This design was run with modified .lib files in place of the original ASAP7 PDK's. Gate delays, capacitances and power were changed (see the excerpt below), so these are not the results of the original ASAP7. The PDK's .lef, .gds and wire RC files are unchanged.

**config.mk**
```make
export PLATFORM = asap7
export DESIGN_NAME = serial_adder_controller_flat
export DESIGN_NICKNAME = d
export VERILOG_FILES = /design/src/rtl/serial_adder_controller_if.sv /design/src/rtl/serial_adder_controller.sv /design/src/flat_wrapper.sv
export SDC_FILE = /design/constraint.sdc
export NUM_CORES = 1
export LEC_CHECK = 0
export ABC_AREA = 1
export ABC_CLOCK_PERIOD_IN_PS = 280
export BC_NLDM_LIB_FILES = /design/modified/asap7sc7p5t_AO_RVT_FF_nldm_211120.lib /design/modified/asap7sc7p5t_INVBUF_RVT_FF_nldm_220122.lib /design/modified/asap7sc7p5t_OA_RVT_FF_nldm_211120.lib /design/modified/asap7sc7p5t_SIMPLE_RVT_FF_nldm_211120.lib /design/modified/asap7sc7p5t_SEQ_RVT_FF_nldm_220123.lib
export BUFFER_PORTS_ARGS = -buffer_cell BUFx4_ASAP7_75t_R
export CAP_MARGIN = 20
export CELL_PAD_IN_SITES_DETAIL_PLACEMENT = 0
export CELL_PAD_IN_SITES_GLOBAL_PLACEMENT = 1
export CORE_MARGIN = 1
export CORE_UTILIZATION = 30
export CORNER = BC
export CTS_CLUSTER_DIAMETER = 30
export DETAILED_ROUTE_END_ITERATION = 6
export GPL_TIMING_DRIVEN = 0
export PLACE_DENSITY_LB_ADDON = 0.2
export REMOVE_ABC_BUFFERS = 1
export SLEW_MARGIN = 15
export SYNTH_ARGS = -nofsm -noshare
export SYNTH_HDL_FRONTEND = slang
export SYNTH_SLANG_ARGS = --single-unit
```
**constraint.sdc**
```tcl
# times in ps, capacitances in fF
create_clock -name clk -period 280 [get_ports clk]
set_input_delay 14 -clock clk [delete_from_list [all_inputs] [get_ports clk]]
set_output_delay 14 -clock clk [all_outputs]
set_load 2 [all_outputs]
```
**src/rtl/serial_adder_controller_if.sv**
```systemverilog
// Handshake and data bundle for the bit-serial adder: operand side
// (in_valid/in_ready, a, b, carry_in) and result side (out_valid/out_ready,
// sum, carry_out) plus the busy status flag.
interface serial_adder_controller_if #(
  parameter int WIDTH = 8
);
  logic             in_valid;
  logic             in_ready;
  logic [WIDTH-1:0] a;
  logic [WIDTH-1:0] b;
  logic             carry_in;
  logic             out_valid;
  logic             out_ready;
  logic [WIDTH-1:0] sum;
  logic             carry_out;
  logic             busy;

  // Producer/consumer side of the adder.
  modport master (
    output in_valid, a, b, carry_in, out_ready,
    input  in_ready, out_valid, sum, carry_out, busy
  );

  // The adder itself.
  modport slave (
    input  in_valid, a, b, carry_in, out_ready,
    output in_ready, out_valid, sum, carry_out, busy
  );
endinterface

```
**src/rtl/serial_adder_controller.sv**
```systemverilog
// Bit-serial adder: one shared full_adder cell walks a WIDTH-bit operand pair
// LSB-first, one bit per clock, with a registered carry between bits.
// Results are held under backpressure until the consumer takes them.

// Single-bit full adder cell.
module full_adder (
  input  logic a,
  input  logic b,
  input  logic carry_in,
  output logic sum,
  output logic carry_out
);
  assign sum       = a ^ b ^ carry_in;
  assign carry_out = (a & b) | (carry_in & (a ^ b));
endmodule

// State table:
//   state | meaning
//   IDLE  | waiting for operands, in_ready high
//   RUN   | one bit per edge through the full adder
//   DONE  | result presented, held until out_ready
module serial_adder_controller #(
  parameter int WIDTH = 8
) (
  input  logic                      clk,
  input  logic                      reset,
  serial_adder_controller_if.slave  bus
);
  localparam int CW = $clog2(WIDTH + 1);
  localparam logic [CW-1:0] LAST_BIT = CW'(WIDTH - 1);

  typedef enum logic [1:0] {
    IDLE = 2'd0,
    RUN  = 2'd1,
    DONE = 2'd2
  } state_t;

  state_t           state;
  logic [WIDTH-1:0] a_sh;
  logic [WIDTH-1:0] b_sh;
  logic [WIDTH-1:0] sum_sh;
  logic             carry_q;
  logic [CW-1:0]    bit_cnt;
  logic             in_ready_q;
  logic             out_valid_q;
  logic             busy_q;

  logic             fa_sum;
  logic             fa_carry;
  logic [WIDTH:0]   sum_cat;

  // The only arithmetic in the block; every bit goes through this cell.
  full_adder u_full_adder (
    .a         (a_sh[0]),
    .b         (b_sh[0]),
    .carry_in  (carry_q),
    .sum       (fa_sum),
    .carry_out (fa_carry)
  );

  // New sum bit enters at the MSB while the accumulated bits move down;
  // written as a slice of a concatenation so WIDTH=1 needs no special case.
  assign sum_cat = {fa_sum, sum_sh};

  // Sequencer, shift datapath and registered handshake outputs in one block.
  always_ff @(posedge clk or posedge reset) begin
    if (reset) begin
      state       <= IDLE;
      a_sh        <= '0;
      b_sh        <= '0;
      sum_sh      <= '0;
      carry_q     <= 1'b0;
      bit_cnt     <= '0;
      in_ready_q  <= 1'b1;
      out_valid_q <= 1'b0;
      busy_q      <= 1'b0;
    end else begin
      case (state)
        IDLE: begin
          if (bus.in_valid) begin
            a_sh       <= bus.a;
            b_sh       <= bus.b;
            carry_q    <= bus.carry_in;
            sum_sh     <= '0;
            bit_cnt    <= '0;
            state      <= RUN;
            in_ready_q <= 1'b0;
            busy_q     <= 1'b1;
          end
        end
        RUN: begin
          a_sh    <= a_sh >> 1;
          b_sh    <= b_sh >> 1;
          sum_sh  <= sum_cat[WIDTH:1];
          carry_q <= fa_carry;
          bit_cnt <= bit_cnt + CW'(1);
          if (bit_cnt == LAST_BIT) begin
            state       <= DONE;
            out_valid_q <= 1'b1;
          end
        end
        DONE: begin
          // Result registers are untouched here so backpressure can last forever.
          if (bus.out_ready) begin
            state       <= IDLE;
            out_valid_q <= 1'b0;
            busy_q      <= 1'b0;
            in_ready_q  <= 1'b1;
          end
        end
        default: begin
          state       <= IDLE;
          out_valid_q <= 1'b0;
          busy_q      <= 1'b0;
          in_ready_q  <= 1'b1;
        end
      endcase
    end
  end

  assign bus.in_ready  = in_ready_q;
  assign bus.out_valid = out_valid_q;
  assign bus.busy      = busy_q;
  // Partial sums never leak out: outputs read as zero unless a result is valid.
  assign bus.sum       = out_valid_q ? sum_sh : '0;
  assign bus.carry_out = out_valid_q & carry_q;
endmodule

```
**src/flat_wrapper.sv**
```systemverilog
// flat-port wrapper written by rule: the top's interface ports become plain ports
module serial_adder_controller_flat 
#(
  parameter int WIDTH = 8
)
  (clk, reset, bus_in_valid, bus_a, bus_b, bus_carry_in, bus_out_ready, bus_in_ready, bus_out_valid, bus_sum, bus_carry_out, bus_busy);
  serial_adder_controller_if #(.WIDTH(WIDTH)) bus_i ();
  input  logic clk;
  input  logic reset;
  input wire logic [$bits(bus_i.in_valid)-1:0] bus_in_valid;
  input wire logic [$bits(bus_i.a)-1:0] bus_a;
  input wire logic [$bits(bus_i.b)-1:0] bus_b;
  input wire logic [$bits(bus_i.carry_in)-1:0] bus_carry_in;
  input wire logic [$bits(bus_i.out_ready)-1:0] bus_out_ready;
  output wire logic [$bits(bus_i.in_ready)-1:0] bus_in_ready;
  output wire logic [$bits(bus_i.out_valid)-1:0] bus_out_valid;
  output wire logic [$bits(bus_i.sum)-1:0] bus_sum;
  output wire logic [$bits(bus_i.carry_out)-1:0] bus_carry_out;
  output wire logic [$bits(bus_i.busy)-1:0] bus_busy;
  assign bus_i.in_valid = bus_in_valid;
  assign bus_i.a = bus_a;
  assign bus_i.b = bus_b;
  assign bus_i.carry_in = bus_carry_in;
  assign bus_i.out_ready = bus_out_ready;
  assign bus_in_ready = bus_i.in_ready;
  assign bus_out_valid = bus_i.out_valid;
  assign bus_sum = bus_i.sum;
  assign bus_carry_out = bus_i.carry_out;
  assign bus_busy = bus_i.busy;
  serial_adder_controller #(.WIDTH(WIDTH)) u_core (.clk(clk), .reset(reset), .bus(bus_i));
endmodule
```
**asap7_excerpts/config.mk**
```make
# Some lines of asap7/config.mk
# A value set with ?= is a default, which the design's own settings replace.
export DONT_USE_CELLS          = *x1p*_ASAP7* *xp*_ASAP7*
export DONT_USE_CELLS          += SDF* ICG*
export IO_PLACER_H             ?= M4
export IO_PLACER_V             ?= M5
export PLACE_DENSITY ?= 0.60
export MIN_ROUTING_LAYER       ?= M2
export MIN_CLK_ROUTING_LAYER   ?= M4
export MAX_ROUTING_LAYER       ?= M7
```
**asap7_excerpts/tech.lef**
```lef
# Some lines of asap7/lef/asap7_tech_1x_201209.lef
LAYER M2
  TYPE ROUTING ;
  DIRECTION HORIZONTAL ;
  WIDTH 0.018 ;
  PITCH 0.045 0.036 ;
END M2
LAYER M3
  TYPE ROUTING ;
  DIRECTION VERTICAL ;
  PITCH 0.036 ;
  WIDTH 0.018 ;
END M3
LAYER M4
  TYPE ROUTING ;
  DIRECTION HORIZONTAL ;
  PITCH 0.048 ;
  WIDTH 0.024 ;
END M4
LAYER M5
  TYPE ROUTING ;
  DIRECTION VERTICAL ;
  PITCH 0.048 ;
  WIDTH 0.024 ;
END M5
LAYER M6
  TYPE ROUTING ;
  DIRECTION HORIZONTAL ;
  PITCH 0.064 ;
  WIDTH 0.032 ;
END M6
LAYER M7
  TYPE ROUTING ;
  DIRECTION VERTICAL ;
  PITCH 0.064 ;
  WIDTH 0.032 ;
  TYPE ROUTING ;
  DIRECTION VERTICAL ;
END M7
# Some lines of asap7/lef/asap7sc7p5t_28_R_1x_220121a.lef
SITE asap7sc7p5t
  CLASS CORE ;
  SIZE 0.054 BY 0.270 ;
END asap7sc7p5t
```
**asap7_excerpts/setRC.tcl**
```tcl
# Some lines of asap7/setRC.tcl
# Resistance in kohm and capacitance in fF, per um of wire. Final timing uses extracted values instead.
set_layer_rc -layer M2 -resistance 4.62311E-02 -capacitance 1.84542E-01
set_layer_rc -layer M3 -resistance 3.63251E-02 -capacitance 1.53955E-01
set_layer_rc -layer M4 -resistance 2.03083E-02 -capacitance 1.89434E-01
set_layer_rc -layer M5 -resistance 1.93005E-02 -capacitance 1.71593E-01
set_layer_rc -layer M6 -resistance 1.18619E-02 -capacitance 1.76146E-01
set_layer_rc -layer M7 -resistance 1.25311E-02 -capacitance 1.47030E-01
set_wire_rc -signal -resistance 3.23151E-02 -capacitance 1.73323E-01
set_wire_rc -clock -resistance 5.13971E-02 -capacitance 1.44549E-01
```
**asap7_excerpts/modified/cells.lib**
```liberty
/* modified .lib: these are not the original PDK's values */
/* Excerpt of the modified library that the flow read. It holds, for a selection of cell families,
   the type with the most total area after synthesis of the first run. It also covers part of the
   worst setup path after synthesis of the first run. Some of that path's arcs have their delay
   table, with only the index points near the path's slews and loads. The other tables are samples,
   cut to their first index points. Units and nominal conditions, the same in each file, are given
   once. Other cells, attributes and tables are omitted. */
/* /design/modified/asap7sc7p5t_AO_RVT_FF_nldm_211120.lib (modified) */
library (asap7sc7p5t_AO_RVT_FF_nldm_211120) {
  delay_model : table_lookup;
  capacitive_load_unit (1,ff);
  leakage_power_unit : "1pW";
  time_unit : "1ps";
  voltage_unit : "1V";
  nom_voltage : 0.77;
  lu_table_template (delay_template_7x7_x1) {
    variable_1 : input_net_transition;
    variable_2 : total_output_net_capacitance;
  }
  power_lut_template (power_template_7x7_x1) {
    variable_1 : input_transition_time;
    variable_2 : total_output_net_capacitance;
  }
  cell (AO21x1_ASAP7_75t_R) {
    area : 0.08748;
    leakage_power () {
      value : 52.4897;
    }
    pin (Y) {
      direction : output;
      function : "(A1 * A2) + (B)";
      timing () {
        related_pin : "A1";
        timing_sense : positive_unate;
        timing_type : combinational;
        cell_rise (delay_template_7x7_x1) {
          index_1 ("5, 10, 20");
          index_2 ("0.72, 1.44");
          values ( \
            "14.0283, 16.6162", \
            "15.0271, 17.6193", \
            "16.6809, 19.3205" \
          );
        }
      }
      internal_power () {
        related_pin : "B";
        when : "(!A1 * !A2)";
        rise_power (power_template_7x7_x1) {
          index_1 ("5, 10");
          index_2 ("0.72, 1.44, 2.88");
          values ( \
            "0.112107, 0.117381, 0.121954", \
            "0.106724, 0.111064, 0.115798" \
          );
        }
      }
    }
    pin (A1) {
      direction : input;
      capacitance : 0.837011;
      rise_capacitance : 0.837011;
      fall_capacitance : 0.825656;
    }
    pin (A2) {
      direction : input;
      capacitance : 0.856134;
      rise_capacitance : 0.856134;
      fall_capacitance : 0.855901;
    }
    pin (B) {
      direction : input;
      capacitance : 0.856525;
      rise_capacitance : 0.846204;
      fall_capacitance : 0.856525;
    }
  }
}
/* /design/modified/asap7sc7p5t_INVBUF_RVT_FF_nldm_220122.lib (modified) */
library (asap7sc7p5t_INVBUF_RVT_FF_nldm_211120) {
  lu_table_template (delay_template_7x7_x1) {
    variable_1 : input_net_transition;
    variable_2 : total_output_net_capacitance;
  }
  cell (BUFx6f_ASAP7_75t_R) {
    area : 0.1458;
    leakage_power () {
      value : 232.228;
    }
    pin (Y) {
      direction : output;
      function : "A";
      timing () {
        related_pin : "A";
        timing_sense : positive_unate;
        timing_type : combinational;
        cell_fall (delay_template_7x7_x1) {
          index_1 ("10, 20, 40, 80");
          index_2 ("5.76, 11.52");
          values ( \
            "21.1276, 25.0205", \
            "25.4994, 29.3209", \
            "31.8519, 35.8507", \
            "40.796, 45.0965" \
          );
        }
      }
    }
    pin (A) {
      direction : input;
      capacitance : 1.43981;
      rise_capacitance : 1.43981;
      fall_capacitance : 1.43599;
    }
  }
  cell (INVx1_ASAP7_75t_R) {
    area : 0.04374;
    leakage_power () {
      value : 32.6162;
    }
    pin (Y) {
      direction : output;
      function : "!A";
    }
    pin (A) {
      direction : input;
      capacitance : 0.690553;
      rise_capacitance : 0.690515;
      fall_capacitance : 0.690553;
    }
  }
  cell (INVx6_ASAP7_75t_R) {
    area : 0.11664;
    pin (Y) {
      direction : output;
      function : "!A";
      timing () {
        related_pin : "A";
        timing_sense : negative_unate;
        timing_type : combinational;
        cell_rise (delay_template_7x7_x1) {
          index_1 ("5, 10, 20");
          index_2 ("5.76, 11.52");
          values ( \
            "6.93683, 10.1455", \
            "8.8181, 12.1147", \
            "11.5015, 15.86" \
          );
        }
      }
    }
    pin (A) {
      direction : input;
      capacitance : 3.9052;
      rise_capacitance : 3.9052;
      fall_capacitance : 3.90289;
    }
  }
}
/* /design/modified/asap7sc7p5t_OA_RVT_FF_nldm_211120.lib (modified) */
library (asap7sc7p5t_OA_RVT_FF_nldm_211120) {
  lu_table_template (delay_template_7x7_x1) {
    variable_1 : input_net_transition;
    variable_2 : total_output_net_capacitance;
  }
  cell (OAI22x1_ASAP7_75t_R) {
    area : 0.1458;
    leakage_power () {
      value : 94.8616;
    }
    pin (Y) {
      direction : output;
      function : "(!A1 * !A2) + (!B1 * !B2)";
      timing () {
        related_pin : "A1";
        timing_sense : negative_unate;
        timing_type : combinational;
        cell_rise (delay_template_7x7_x1) {
          index_1 ("5, 10");
          index_2 ("0.72, 1.44, 2.88");
          values ( \
            "13.4206, 17.0066, 23.9217", \
            "15.4025, 18.978, 25.9778" \
          );
        }
      }
    }
    pin (A1) {
      direction : input;
      capacitance : 1.49705;
      rise_capacitance : 1.47661;
      fall_capacitance : 1.49705;
    }
    pin (A2) {
      direction : input;
      capacitance : 1.66899;
      rise_capacitance : 1.66899;
      fall_capacitance : 1.66779;
    }
    pin (B1) {
      direction : input;
      capacitance : 1.38049;
      rise_capacitance : 1.37876;
      fall_capacitance : 1.38049;
    }
    pin (B2) {
      direction : input;
      capacitance : 1.56157;
      rise_capacitance : 1.56157;
      fall_capacitance : 1.54101;
    }
  }
}
/* /design/modified/asap7sc7p5t_SIMPLE_RVT_FF_nldm_211120.lib (modified) */
library (asap7sc7p5t_SIMPLE_RVT_FF_nldm_250407) {
  lu_table_template (delay_template_7x7) {
    variable_1 : input_net_transition;
    variable_2 : total_output_net_capacitance;
  }
  power_lut_template (power_template_7x7) {
    variable_1 : input_transition_time;
    variable_2 : total_output_net_capacitance;
  }
  cell (AND3x1_ASAP7_75t_R) {
    area : 0.08748;
    cell_leakage_power : 43.2031;
    leakage_power () {
      value : 43.2031;
    }
    pin (Y) {
      direction : output;
      function : "(A * B * C)";
      timing () {
        related_pin : "A";
        timing_sense : positive_unate;
        timing_type : combinational;
        cell_rise (delay_template_7x7) {
          index_1 ("5, 10");
          index_2 ("0.72, 1.44, 2.88");
          values ( \
            "26.2964, 30.5703, 37.8681", \
            "28.3928, 32.6429, 39.9294" \
          );
        }
      }
    }
    pin (A) {
      direction : input;
      capacitance : 0.633722;
      rise_capacitance : 0.632849;
      fall_capacitance : 0.633722;
    }
    pin (B) {
      direction : input;
      capacitance : 0.594074;
      rise_capacitance : 0.594074;
      fall_capacitance : 0.583238;
    }
    pin (C) {
      direction : input;
      capacitance : 0.626054;
      rise_capacitance : 0.626054;
      fall_capacitance : 0.614474;
    }
  }
  cell (FAx1_ASAP7_75t_R) {
    area : 0.20412;
    cell_leakage_power : 149.793;
    leakage_power () {
      value : 149.793;
    }
    pin (CON) {
      direction : output;
      function : "(!A * !B) + (!A * !CI) + (!B * !CI)";
      timing () {
        related_pin : "A";
        timing_sense : negative_unate;
        timing_type : combinational;
        cell_rise (delay_template_7x7) {
          index_1 ("5, 10");
          index_2 ("0.72, 1.44, 2.88");
          values ( \
            "20.2264, 25.6694, 36.4359", \
            "22.1766, 27.6379, 38.4363" \
          );
        }
      }
    }
    pin (SN) {
      direction : output;
      function : "(A * B * !CI) + (A * !B * CI) + (!A * B * CI) + (!A * !B * !CI)";
    }
    pin (A) {
      direction : input;
      capacitance : 2.00241;
      rise_capacitance : 2.00241;
      fall_capacitance : 2.00057;
    }
    pin (B) {
      direction : input;
      capacitance : 2.19714;
      rise_capacitance : 2.19394;
      fall_capacitance : 2.19714;
    }
    pin (CI) {
      direction : input;
      capacitance : 1.61826;
      rise_capacitance : 1.61606;
      fall_capacitance : 1.61826;
    }
  }
  cell (NAND2x1_ASAP7_75t_R) {
    area : 0.08748;
    cell_leakage_power : 54.7671;
    leakage_power () {
      value : 54.7671;
    }
    pin (Y) {
      direction : output;
      function : "(!A) + (!B)";
      timing () {
        related_pin : "A";
        timing_sense : negative_unate;
        timing_type : combinational;
        cell_rise (delay_template_7x7) {
          index_1 ("5, 10");
          index_2 ("0.72, 1.44, 2.88");
          values ( \
            "13.3385, 16.7824, 23.4768", \
            "16.1576, 19.6221, 26.3621" \
          );
        }
      }
    }
    pin (A) {
      direction : input;
      capacitance : 1.10056;
      rise_capacitance : 1.10056;
      fall_capacitance : 1.06622;
    }
    pin (B) {
      direction : input;
      capacitance : 1.10216;
      rise_capacitance : 1.10052;
      fall_capacitance : 1.10216;
    }
  }
  cell (NOR2x1_ASAP7_75t_R) {
    area : 0.08748;
    cell_leakage_power : 28.8999;
    leakage_power () {
      value : 28.8999;
    }
    pin (Y) {
      direction : output;
      function : "(!A * !B)";
      timing () {
        related_pin : "B";
        timing_sense : negative_unate;
        timing_type : combinational;
        cell_rise (delay_template_7x7) {
          index_1 ("10, 20");
          index_2 ("0.72, 1.44");
          values ( \
            "9.33545, 11.9762", \
            "11.5808, 15.1162" \
          );
        }
      }
      internal_power () {
        related_pin : "B";
        rise_power (power_template_7x7) {
          index_1 ("5, 10");
          index_2 ("0.72, 1.44");
          values ( \
            "0.372977, 0.381597", \
            "0.363394, 0.370542" \
          );
        }
      }
    }
    pin (A) {
      direction : input;
      capacitance : 1.05676;
      rise_capacitance : 1.02117;
      fall_capacitance : 1.05676;
    }
    pin (B) {
      direction : input;
      capacitance : 1.07106;
      rise_capacitance : 1.07106;
      fall_capacitance : 1.06916;
    }
  }
  cell (OR2x2_ASAP7_75t_R) {
    area : 0.08748;
    cell_leakage_power : 95.0511;
    leakage_power () {
      value : 95.0511;
    }
    pin (Y) {
      direction : output;
      function : "(A) + (B)";
      timing () {
        related_pin : "A";
        timing_sense : positive_unate;
        timing_type : combinational;
        cell_rise (delay_template_7x7) {
          index_1 ("5, 10");
          index_2 ("1.44, 2.88");
          values ( \
            "13.998, 16.3062", \
            "15.5275, 17.8297" \
          );
        }
      }
    }
    pin (A) {
      direction : input;
      capacitance : 0.597084;
      rise_capacitance : 0.583971;
      fall_capacitance : 0.597084;
    }
    pin (B) {
      direction : input;
      capacitance : 0.594924;
      rise_capacitance : 0.594924;
      fall_capacitance : 0.59433;
    }
  }
  cell (TIEHIx1_ASAP7_75t_R) {
    area : 0.04374;
    cell_leakage_power : 0.761064;
    leakage_power () {
      value : 0.761064;
    }
    pin (H) {
      direction : output;
      function : "1";
    }
  }
}
/* /design/modified/asap7sc7p5t_SEQ_RVT_FF_nldm_220123.lib (modified) */
library (asap7sc7p5t_SEQ_RVT_FF_nldm_220123) {
  lu_table_template (delay_template_7x7) {
    variable_1 : input_net_transition;
    variable_2 : total_output_net_capacitance;
  }
  power_lut_template (passive_power_template_7x1) {
    variable_1 : input_transition_time;
  }
  cell (DFFASRHQNx1_ASAP7_75t_R) {
    area : 0.37908;
    leakage_power () {
      value : 133.47;
    }
    pin (QN) {
      direction : output;
      function : "IQN";
      timing () {
        related_pin : "CLK";
        timing_sense : non_unate;
        timing_type : rising_edge;
        cell_fall (delay_template_7x7) {
          index_1 ("5, 10, 20");
          index_2 ("0.72, 1.44");
          values ( \
            "50.7661, 56.2126", \
            "52.8959, 58.3493", \
            "56.791, 62.2357" \
          );
        }
      }
    }
    pin (CLK) {
      direction : input;
      capacitance : 0.649066;
      rise_capacitance : 0.649066;
      fall_capacitance : 0.648816;
      internal_power () {
        when : "(!D * !RESETN * !SETN * !QN)";
        rise_power (passive_power_template_7x1) {
          index_1 ("5, 10");
          values ( \
            "0.210735, 0.207686" \
          );
        }
      }
    }
    pin (D) {
      direction : input;
      capacitance : 0.804223;
      rise_capacitance : 0.804223;
      fall_capacitance : 0.800459;
    }
    pin (RESETN) {
      direction : input;
      capacitance : 1.03575;
      rise_capacitance : 1.03575;
      fall_capacitance : 1.03239;
    }
    pin (SETN) {
      direction : input;
      capacitance : 1.50215;
      rise_capacitance : 1.49912;
      fall_capacitance : 1.50215;
    }
    ff (IQN,IQNN) {
      clear : "!SETN";
      clocked_on : "CLK";
      next_state : "!D";
      preset : "!RESETN";
    }
  }
}
```
Results with the modified .lib:
Word-level counts from Yosys, hierarchy flattened
Cells that the tools add are included.
Widths: inputs -> output; s select.
{"block": "op_classes", "n_addsub": 1, "eq_ne": 6, "n_mux": 23, "bitwise_logic": 8, "n_reduce_logical": 6}
{"operator": "$pmux 8 s2", "n": 3}
{"operator": "$mux 8", "n": 4}
{"operator": "$pmux 1 s3", "n": 3}
{"operator": "$reduce_and 3->1", "n": 3}
{"operator": "$pmux 4 s2", "n": 1}
{"operator": "$mux 1", "n": 6}
{"operator": "$mux 2", "n": 3}
{"operator": "$pmux 2 s3", "n": 1}
{"operator": "$add 4x1->4 const B", "n": 1}
{"operator": "$eq 4x3->1 const B", "n": 1}
{"operator": "$mux 4", "n": 1}
{"operator": "$ne 2x2->1 const B", "n": 2}
{"operator": "$and 1x1->1", "n": 3}
{"operator": "$eq 2x1->1 const B", "n": 1}
{"operator": "$eq 2x2->1 const B", "n": 1}
{"operator": "$logic_not 2->1", "n": 1}
{"operator": "$ne 2x1->1 const B", "n": 1}
{"operator": "$not 1->1", "n": 2}
{"operator": "$pmux 1 s2", "n": 1}
{"operator": "$reduce_and 2->1", "n": 1}
{"operator": "$reduce_bool 2->1", "n": 1}
{"operator": "$xor 1x1->1", "n": 2}
{"operator": "$or 1x1->1", "n": 1}
{"block": "word_totals", "ff_bits": 34, "in_bits": 21, "output_inout_bits": 12, "wordCells": 53}

Depth between registers and ports, before layout
Gate-level depths: netlist of the first run.
{"block": "logic_depth", "word_depth": 4, "depth_mapped": 7, "ltp_nobuf": 5}

Hierarchy
A second synthesis of the first run with hierarchy kept.
{"block": "unflattened", "cells_unflattened": 200, "hier_area_um2": 27.921}
{"module": "serial_adder_controller", "instances": 1, "cells_each": 197, "area_per_inst_um2": 27.600, "seq_area_each_um2": 12.889}
{"module": "full_adder", "instances": 1, "cells_each": 3, "area_per_inst_um2": 0.321, "seq_area_each_um2": 0.000}

Least setup slack after synthesis of the first run
OpenSTA, ideal clock, no wires.
{"block": "synth_path", "path_kind": "flip-flop to flip-flop", "startpoint": "register u_core.state[1]", "endpoint": "register u_core.a_sh[0]", "setup_time_ps": 20.8, "arrival_time_ps": 186.3, "required_ps": 259.2, "slack_ps": 72.9, "path_stages_with_launch": 8, "n_path_buf": 2, "period_less_slack_ps": 207.1, "path_cell_list": "DFFASRHQNx1 BUFx6f INVx6 NOR2x2 BUFx6f NOR2x1 AO21x1 AO21x1"}
{"block": "synth_via", "elab_chain_cells": 3, "word_cells_on_any_way": 6, "classes_between": "eq/ne (2); mux (1); reduce/logical (3)"}
{"item": "start, declared", "line_no": "serial_adder_controller.sv:38", "rtl": "state_t state;"}
{"item": "start signal, assigned", "line_no": "serial_adder_controller.sv:68", "rtl": "state <= IDLE;"}
{"item": "start signal, assigned", "line_no": "serial_adder_controller.sv:86", "rtl": "state <= RUN;"}
{"item": "start signal, assigned", "line_no": "serial_adder_controller.sv:98", "rtl": "state <= DONE;"}
{"item": "$eq 2x1->1 or $logic_not 2->1 (tied branches)", "line_no": "serial_adder_controller.sv:78", "rtl": "case (state)"}
{"item": "$reduce_bool 2->1 (no source line) or $ne 2x2->1 (tied branches)"}
{"item": "$reduce_and 2->1 (no source line)"}
{"item": "end signal, assigned", "line_no": "serial_adder_controller.sv:81", "rtl": "a_sh <= bus.a;"}
{"item": "end signal, assigned", "line_no": "serial_adder_controller.sv:92", "rtl": "a_sh <= a_sh >> 1;"}
{"item": "end, declared", "line_no": "serial_adder_controller.sv:39", "rtl": "logic [WIDTH-1:0] a_sh;"}
Several ways; a longest one is shown, not always the timed one.
A chain may end at the register's enable or synchronous reset.

Worst setup path in the final report of the first run
{"block": "layout_path", "startpoint": "register u_core.state[0]", "endpoint": "register u_core.b_sh[1]"}
{"block": "layout_via", "elab_chain_cells": 3, "word_cells_on_any_way": 6, "classes_between": "eq/ne (2); mux (1); reduce/logical (3)"}
{"item": "$eq 2x1->1 or $logic_not 2->1 (tied branches)", "line_no": "serial_adder_controller.sv:78"}
{"item": "$reduce_bool 2->1 (no source line) or $ne 2x2->1 (tied branches)"}
{"item": "$reduce_and 2->1 (no source line)"}
{"item": "end signal, assigned", "line_no": "serial_adder_controller.sv:82", "rtl": "b_sh <= bus.b;"}
{"item": "end signal, assigned", "line_no": "serial_adder_controller.sv:93", "rtl": "b_sh <= b_sh >> 1;"}
{"item": "end, declared", "line_no": "serial_adder_controller.sv:40", "rtl": "logic [WIDTH-1:0] b_sh;"}
Several ways; a longest one is shown, not always the timed one.

The excerpt's cells in the synthesized netlist of the first run
{"cell": "DFFASRHQNx1", "n": 34, "area_um2": 12.889}
{"cell": "NOR2x1", "n": 44, "area_um2": 3.849}
{"cell": "AO21x1", "n": 39, "area_um2": 3.412}
{"cell": "INVx1", "n": 51, "area_um2": 2.231}
{"cell": "BUFx6f", "n": 6, "area_um2": 0.875}
{"cell": "OAI22x1", "n": 2, "area_um2": 0.292}
{"cell": "AND3x1", "n": 3, "area_um2": 0.262}
{"cell": "FAx1", "n": 1, "area_um2": 0.204}
{"cell": "NAND2x1", "n": 2, "area_um2": 0.175}
{"cell": "OR2x2", "n": 2, "area_um2": 0.175}
{"cell": "INVx6", "n": 1, "area_um2": 0.117}
{"cell": "TIEHIx1", "n": 1, "area_um2": 0.044}
{"cell": "other types (11)", "n": 21, "area_um2": 2.172}
{"cell": "total", "n": 207, "area_um2": 26.696}

Cell delays on the worst setup path before layout of the first run
OpenSTA, ideal clock, no wires.
{"block": "synth_launch", "path_kind": "flip-flop to flip-flop", "launch_clock_arrival_ps": 0.0}
{"cell": "DFFASRHQNx1", "pins": "CLK -> QN", "edges": "rise -> fall", "in_slew_ps": 0.0, "load_cap_fF": 1.44, "arc_delay_ps": 54.0}
{"cell": "BUFx6f", "pins": "A -> Y", "edges": "fall -> fall", "in_slew_ps": 26.4, "load_cap_fF": 9.50, "arc_delay_ps": 30.1}
{"cell": "INVx6", "pins": "A -> Y", "edges": "fall -> rise", "in_slew_ps": 17.0, "load_cap_fF": 6.83, "arc_delay_ps": 11.4}
{"cell": "NOR2x2", "pins": "B -> Y", "edges": "rise -> fall", "in_slew_ps": 13.9, "load_cap_fF": 5.52, "arc_delay_ps": 17.2}
{"cell": "BUFx6f", "pins": "A -> Y", "edges": "fall -> fall", "in_slew_ps": 27.4, "load_cap_fF": 10.69, "arc_delay_ps": 31.2}
{"cell": "NOR2x1", "pins": "B -> Y", "edges": "fall -> rise", "in_slew_ps": 18.4, "load_cap_fF": 0.85, "arc_delay_ps": 11.8}
{"cell": "AO21x1", "pins": "B -> Y", "edges": "rise -> rise", "in_slew_ps": 15.2, "load_cap_fF": 0.84, "arc_delay_ps": 15.1}
{"cell": "AO21x1", "pins": "A1 -> Y", "edges": "rise -> rise", "in_slew_ps": 10.2, "load_cap_fF": 0.80, "arc_delay_ps": 15.4}
{"block": "synth_path_end", "arrival_time_ps": 186.3, "required_ps": 259.2, "slack_ps": 72.9}

Results with the modified .lib:
==> results of run 1 <==
-- Yosys cell counts --
master,n
INVx1,51
NOR2x1,44
AO21x1,39
DFFASRHQNx1,34
AO32x1,8
BUFx6f,6
AND3x1,3
BUFx3,3
AOI21x1,2
NAND2x1,2
OAI22x1,2
OR2x2,2
AND2x2,1
AO21x2,1
BUFx2,1
FAx1,1
INVx2,1
INVx4,1
INVx6,1
NOR2x2,1
OR3x1,1
OR4x1,1
TIEHIx1,1
-- worst reg2reg max path, stage by stage (launching register included) --
cell         delay (ps)
DFFASRHQNx1         101
NOR2x2               86
NOR2x1               35
AO21x1               19
AO21x1               16
-- area by class of cell --
cell class / count / area, um^2 / share of cell area
flip-flops and latches: 34 / 12.9 / 0.378
clock inverters: 3 / 0.233 / 0.00685
repair buffers: 46 / 4.55 / 0.134
tie cells: 34 / 1.49 / 0.0436
clock buffers: 5 / 0.365 / 0.0107
multi-input cells: 108 / 10.1 / 0.295
inverters: 54 / 2.51 / 0.0736
well taps: 68 / 1.98 / 0.0582
-- cell families (layout without fill, tap and decap cells) --
| family | Yosys count | in the layout | synth area share |
|---|---|---|---|
| buf+inv | 64 | 108 | 0.139 |
| simple gates | 55 | 55 | 0.183 |
| other cells | 1 | 34 | 0.00164 |
| compound gates | 52 | 52 | 0.186 |
| flops | 34 | 34 | 0.483 |
| fa+ha+maj | 1 | 1 | 0.00765 |
-- flip-flops by register name, indices dropped and copies added, names as in the netlist --
| name | count |
|---|---|
| u_core.bit_cnt | 4 |
| u_core.bus.in_ready | 1 |
| u_core.state | 2 |
| u_core.b_sh | 8 |
| u_core.bus.busy | 1 |
| u_core.carry_q | 1 |
| u_core.sum_sh | 8 |
| u_core.a_sh | 8 |
| u_core.bus.out_valid | 1 |
-- stage by stage --
step / setup TNS (ps) / utilization / setup WS, ps
after global routing: -44.4 / 0.395 / -7.40
after CTS: 0 / 0.393 / 4.54
after global placement: 0 / 0.373 / 5.22
after detailed placement: 0 / 0.377 / 6.11
after floorplan: 0 / - / 31.1
final: 0 / 0.395 / 4.37
-- what timing repair did --
action | 4_1_cts | 5_1_grt
pin swaps | 0 | 1
setup endpoints to repair | 13 | 15
hold buffers | 10 | 2
setup buffers | 1 | 0
endpoints found under the hold margin | 20 | 5
-- power by group --
group,internal [mW],switching [mW]
clock,0.0286,0.0787
sequential,0.174,0.0731
combinational,0.167,0.270
-- worst max-delay path by stage --
stage	cells after the start	to	startpoint
finish	4	u_core.b_sh[1]	u_core.state[0]
global route	4	u_core.b_sh[1]	u_core.state[0]
CTS	4	u_core.b_sh[1]	u_core.state[0]
detailed placement	5	u_core.b_sh[1]	u_core.state[1]
global placement	5	u_core.a_sh[1]	u_core.state[1]
floorplan	5	u_core.a_sh[0]	u_core.state[1]
-- layer usage --
| layer | global-route usage | up-vias | wire, um |
|---|---|---|---|
| M6 | 0 | 0 | 0 |
| M2 | 0.101 | 967 | 183 |
| M7 | 0 | - | 0 |
| M5 | 0.0177 | 0 | 18 |
| M1 | - | 747 | - |
| M4 | 0.0168 | 17 | 35 |
| M3 | 0.0791 | 79 | 194 |
-- cells in the final DEF, fill, tap and decap left out --
cell / n
INVx1: 50
AO32x1: 8
BUFx2: 17
BUFx3: 1
AOI21x1: 2
DFFASRHQNx1: 34
BUFx16f: 1
NOR2x1: 44
OR4x1: 1
INVx6: 1
AO21x2: 1
OR2x2: 2
OR3x1: 1
TIEHIx1: 34
NOR2x2: 1
NAND2x1: 2
INVx2: 3
OAI22x1: 2
AND3x1: 3
FAx1: 1
BUFx4: 32
AO21x1: 39
INVx4: 3
AND2x2: 1
==> results.cfg, run 1 <==
[status]
status = completed

[logic_synthesis]
synth_top_area_cell = DFFASRHQNx1
netlist_area_um2 = 26.7
yosysUniqueCellTypes = 23
yosysSeqAreaShare = 0.483
ys_top_cells_by_area = DFFASRHQNx1, NOR2x1, AO21x1
yosys_warnings = 1
post_synth.cell_area_avg_um2 = 0.129
synth-seq-cells = 34
yosys.area.top_type_share = 0.483
synth_cells = 207

[drt]
via_per_inst = 5.14
initialDrtViolationCount = 35
wirelength_um = 431
drtPass1Iterations = 3
dr_total_vias = 1810
wl_per_cell_um = 1.22
ant_nets = 0
drc = 0

[clock_network]
clockBufferDepth = 2
cts_tree = done
path_clk_slew_ps = 42
clkLatencyLatePin_ps = 59
numCtsBuffers = 5
ctsResizeCount = 0
cts_root_buf = BUFx2
htreeDepth = 2
numClockSinks = 34

[critical_path]
end_kind = flip-flop
critPathMaxStageDelay_ps = 101
critPathRequiredTime_ps = 321
reg2reg_from = u_core.state[0]
crit_chain = NOR2x2 > NOR2x1 > AO21x1 > AO21x1
reg2reg_setup_slack_ps = 4
reg2reg_to = u_core.b_sh[1]
start_kind = flip-flop
crit_family = simple AND/OR/NAND/NOR gates
worstSetupPathType = reg2reg
slowest_stage = DFFASRHQNx1
critPathMaxFanout = 32
cp_data_arrival_time_ps = 316
worst_path_most_repeated_cell = AO21x1
critPathBufInv = 0
r2r_cells = 4

[worst_hold_path]
holdCritPathClass = in2reg
hp-start = bus_a[2]
whs_endpoint = u_core.a_sh[2]
whs_path_depth = 5

[finish]
diodes = 0
area_delta_synth_final_pct = 27.6
fillers = 508
drive_gt1_frac = 0.222
finalInstanceArea_um2 = 34.1
final_cells = 352
final_nets = 305

[sta]
timing.hold.ws_ps = 3.28
final_max_slew_viol_count = 0
period_minus_slack_ps = 276
relSlewSlack = 0.513
rsz0062_at_grt = true
skew_ps = 5.25
max_freq_mhz = 3630
setup_viol = 0
hold_violations = 0
tightest_slew_ps = 156
fin_crit_sh = 0.984

[grt]
grt_pass1_wl_um = 758
grt_max_degree = 33
grt-ovfl-total = 0
grt_pass1_vias = 1746
grt_usage = 0.0434

[place]
dp.cells = 331
port_buffers = 32
hpwl_um = 318
postPlaceCellArea_um2 = 32.5
routabilityCongestion = 0.513

[die]
core-area_um2 = 86.3
pin_count = 33
fp.dieW_um = 11.4
initial_core_util = 0.310
die_h_um = 11.4
die_area_um2 = 131
row_count = 34

[power]
power_mw = 0.792
p_leak_nw = 11.0
p_per_area_nw_per_um2 = 23200
vdd_drop_max_mv = 4.56

[flow_run]
maxCapViolations = 0
Note: power is estimated with default switching activity, not from simulation.
==> run 2, diff against run 1 <==
- ABC_CLOCK_PERIOD_IN_PS: 280 -> 230
- CORE_UTILIZATION: 30 -> 40
- clock period: 280 -> 230 ps (I/O delays scaled with it)
Results with the modified .lib:
==> run 2 against run 1 <==
- largest cell class unchanged
- clock skew grew 0.065 ps
- clock power grew 24%
- setup slack lost 0.45 ps
- die area shrank 21%
- count of clock-buffer cells in the layout grew 1
- maximum frequency grew 22%
- critical path type unchanged
- global-route usage grew 1.5 points
- critical path depth grew 1
- routed wire length grew 7.7%
- utilization grew 14 points
- sequential share of layout area shrank 0.19 points
- highest routed layer unchanged
- combinational power grew 36%
==> results.cfg, run 2 (synthesis gave the netlist of run 1 again) <==
[die]
row_count = 29
die_h_um = 10.2
pin_count = 33
core-area_um2 = 63.4
fp.dieW_um = 10.2
die_area_um2 = 103
initial_core_util = 0.421

[finish]
reg.largest.list = u_core.a_sh x8, u_core.b_sh x8, u_core.sum_sh x8
finalInstanceArea_um2 = 34.2
mostFrequentLayoutCells = INVx1, NOR2x1, AO21x1
area_delta_synth_final_pct = 28.3
final_nets = 309
drive_gt1_frac = 0.233
diodes = 0
layout_commonest_cell = INVx1
final_cells = 346

[critical_path]
reg2reg_to = u_core.a_sh[2]
worstSetupPathType = reg2reg
critPathMaxFanout = 16
end_kind = flip-flop
critPathRequiredTime_ps = 269
reg2reg_setup_slack_ps = 4
r2r_cells = 5
reg2reg_from = u_core.state[1]
cp_data_arrival_time_ps = 265
start_kind = flip-flop

[sta]
relSlewSlack = 0.487
skew_ps = 5.31
final_max_slew_viol_count = 0
max_freq_mhz = 4420
tightest_slew_ps = 164
period_minus_slack_ps = 226
fin_crit_sh = 0.983
fin_ws_ps = 3.92
rsz0062_at_grt = true
tns_ps = 0
timing.hold.ws_ps = 2.72
hold_violations = 0
setup_viol = 0

[status]
status = completed

[clock_network]
htreeDepth = 2
cts_tree = done
path_clk_slew_ps = 40
cts_root_buf = BUFx2
numClockSinks = 34
clkLatencyLatePin_ps = 58
clockBufferDepth = 2
numCtsBuffers = 5

[worst_hold_path]
whs_path_depth = 5
holdCritPathClass = in2reg
hp-start = bus_b[6]
whs_endpoint = u_core.b_sh[6]

[drt]
wl_m2_um = 181
wirelength_um = 464
drc = 0
wl_m3_um = 216
wl_m4_um = 48
drtPass1Iterations = 2
wl_per_cell_um = 1.34
initialDrtViolationCount = 40
dr_total_vias = 1905
via_per_inst = 5.51
ant_nets = 0

[grt]
grtUsagem4 = 0.0262
grt_max_degree = 35
grt_pass1_wl_um = 751
use_m2 = 0.129
grt_pass1_vias = 1739
grtUsagem3 = 0.108
grt-ovfl-total = 0
grt.busiest_layer = M2
grt_usage = 0.0580

[place]
postPlaceCellArea_um2 = 31.9
routabilityCongestion = 0.534
preCtsSetupSlack_ps = -42.9
port_buffers = 32
hpwl_um = 285
dp.cells = 320

[flow_run]
maxCapViolations = 0

[power]
p_leak_nw = 11.5
p_per_area_nw_per_um2 = 29600
vdd_drop_max_mv = 6.00
run 2: cell count changes in the layout (fill, tap and decap cells not counted):
cell	delta
BUFx16f	-1
BUFx4	+1
INVx3	+1
NOR2x2	+2
INVx4	-2
BUFx3	+4
BUFx6f	+2
BUFx2	-4
INVx8	+1
run 2: worst max-delay path, stage by stage (launching register included):
cell and delay (ps):
DFFASRHQNx1 69, BUFx3 28, INVx6 13, AO21x2 39, INVx4 30, AO21x1 22
run 2: final cells by class:
type                       count  area [um^2]
fill                         377         29.2
clock inverter                 2        0.131
sequential                    34         12.9
tap                           58         1.69
tie                           34         1.49
inverter                      54         2.57
multi-input combinational    110         10.4
timing repair buffer          47         4.58
timing repair inverter         1       0.0875
clock buffer                   6        0.467
run 2: what timing repair did:
item,in CTS,in global routing
endpoints found under the setup margin,31,15
endpoints found under the hold margin,38,0
gates cloned,2,1
pin swaps,1,0
setup buffers,7,0
resized for setup,5,0
hold buffers,8,0
run 2: per-layer routing:
metal / up-vias / share of wire
M1: 757 / -
M2: 1036 / 0.39
M3: 97 / 0.47
M4: 15 / 0.10
M5: 0 / 0.037
M6: 0 / 0
M7: - / 0
run 2: worst max-delay path by stage:
stage / from / endpoint / slack [ps] / depth (start not counted)
3_5_place_dp: u_core.state[1] / u_core.b_sh[1] / -43 / 5
5_1_grt: u_core.state[1] / u_core.a_sh[0] / -2 / 5
4_1_cts: u_core.state[1] / u_core.a_sh[3] / 6 / 6
3_3_place_gp: u_core.state[1] / u_core.a_sh[0] / -42 / 5
2_1_floorplan: u_core.state[1] / u_core.a_sh[0] / -19 / 5
6_report: u_core.state[1] / u_core.a_sh[2] / 4 / 5
run 2: where the power goes:
part | internal [mW] | switching (mW) | leakage, nW
logic | 0.219 | 0.376 | 8.52
clock network | 0.0425 | 0.0904 | 0.343
registers | 0.212 | 0.0732 | 2.62
total | 0.474 | 0.540 | 11.5
run 2: metrics by stage:
stage | util | power [mW]
2_1_floorplan | - | 0.749
3_3_place_gp | 0.503 | 0.821
3_5_place_dp | 0.503 | 0.823
4_1_cts | 0.539 | 1.01
5_1_grt | 0.540 | 1.06
6_report | 0.540 | 1.01
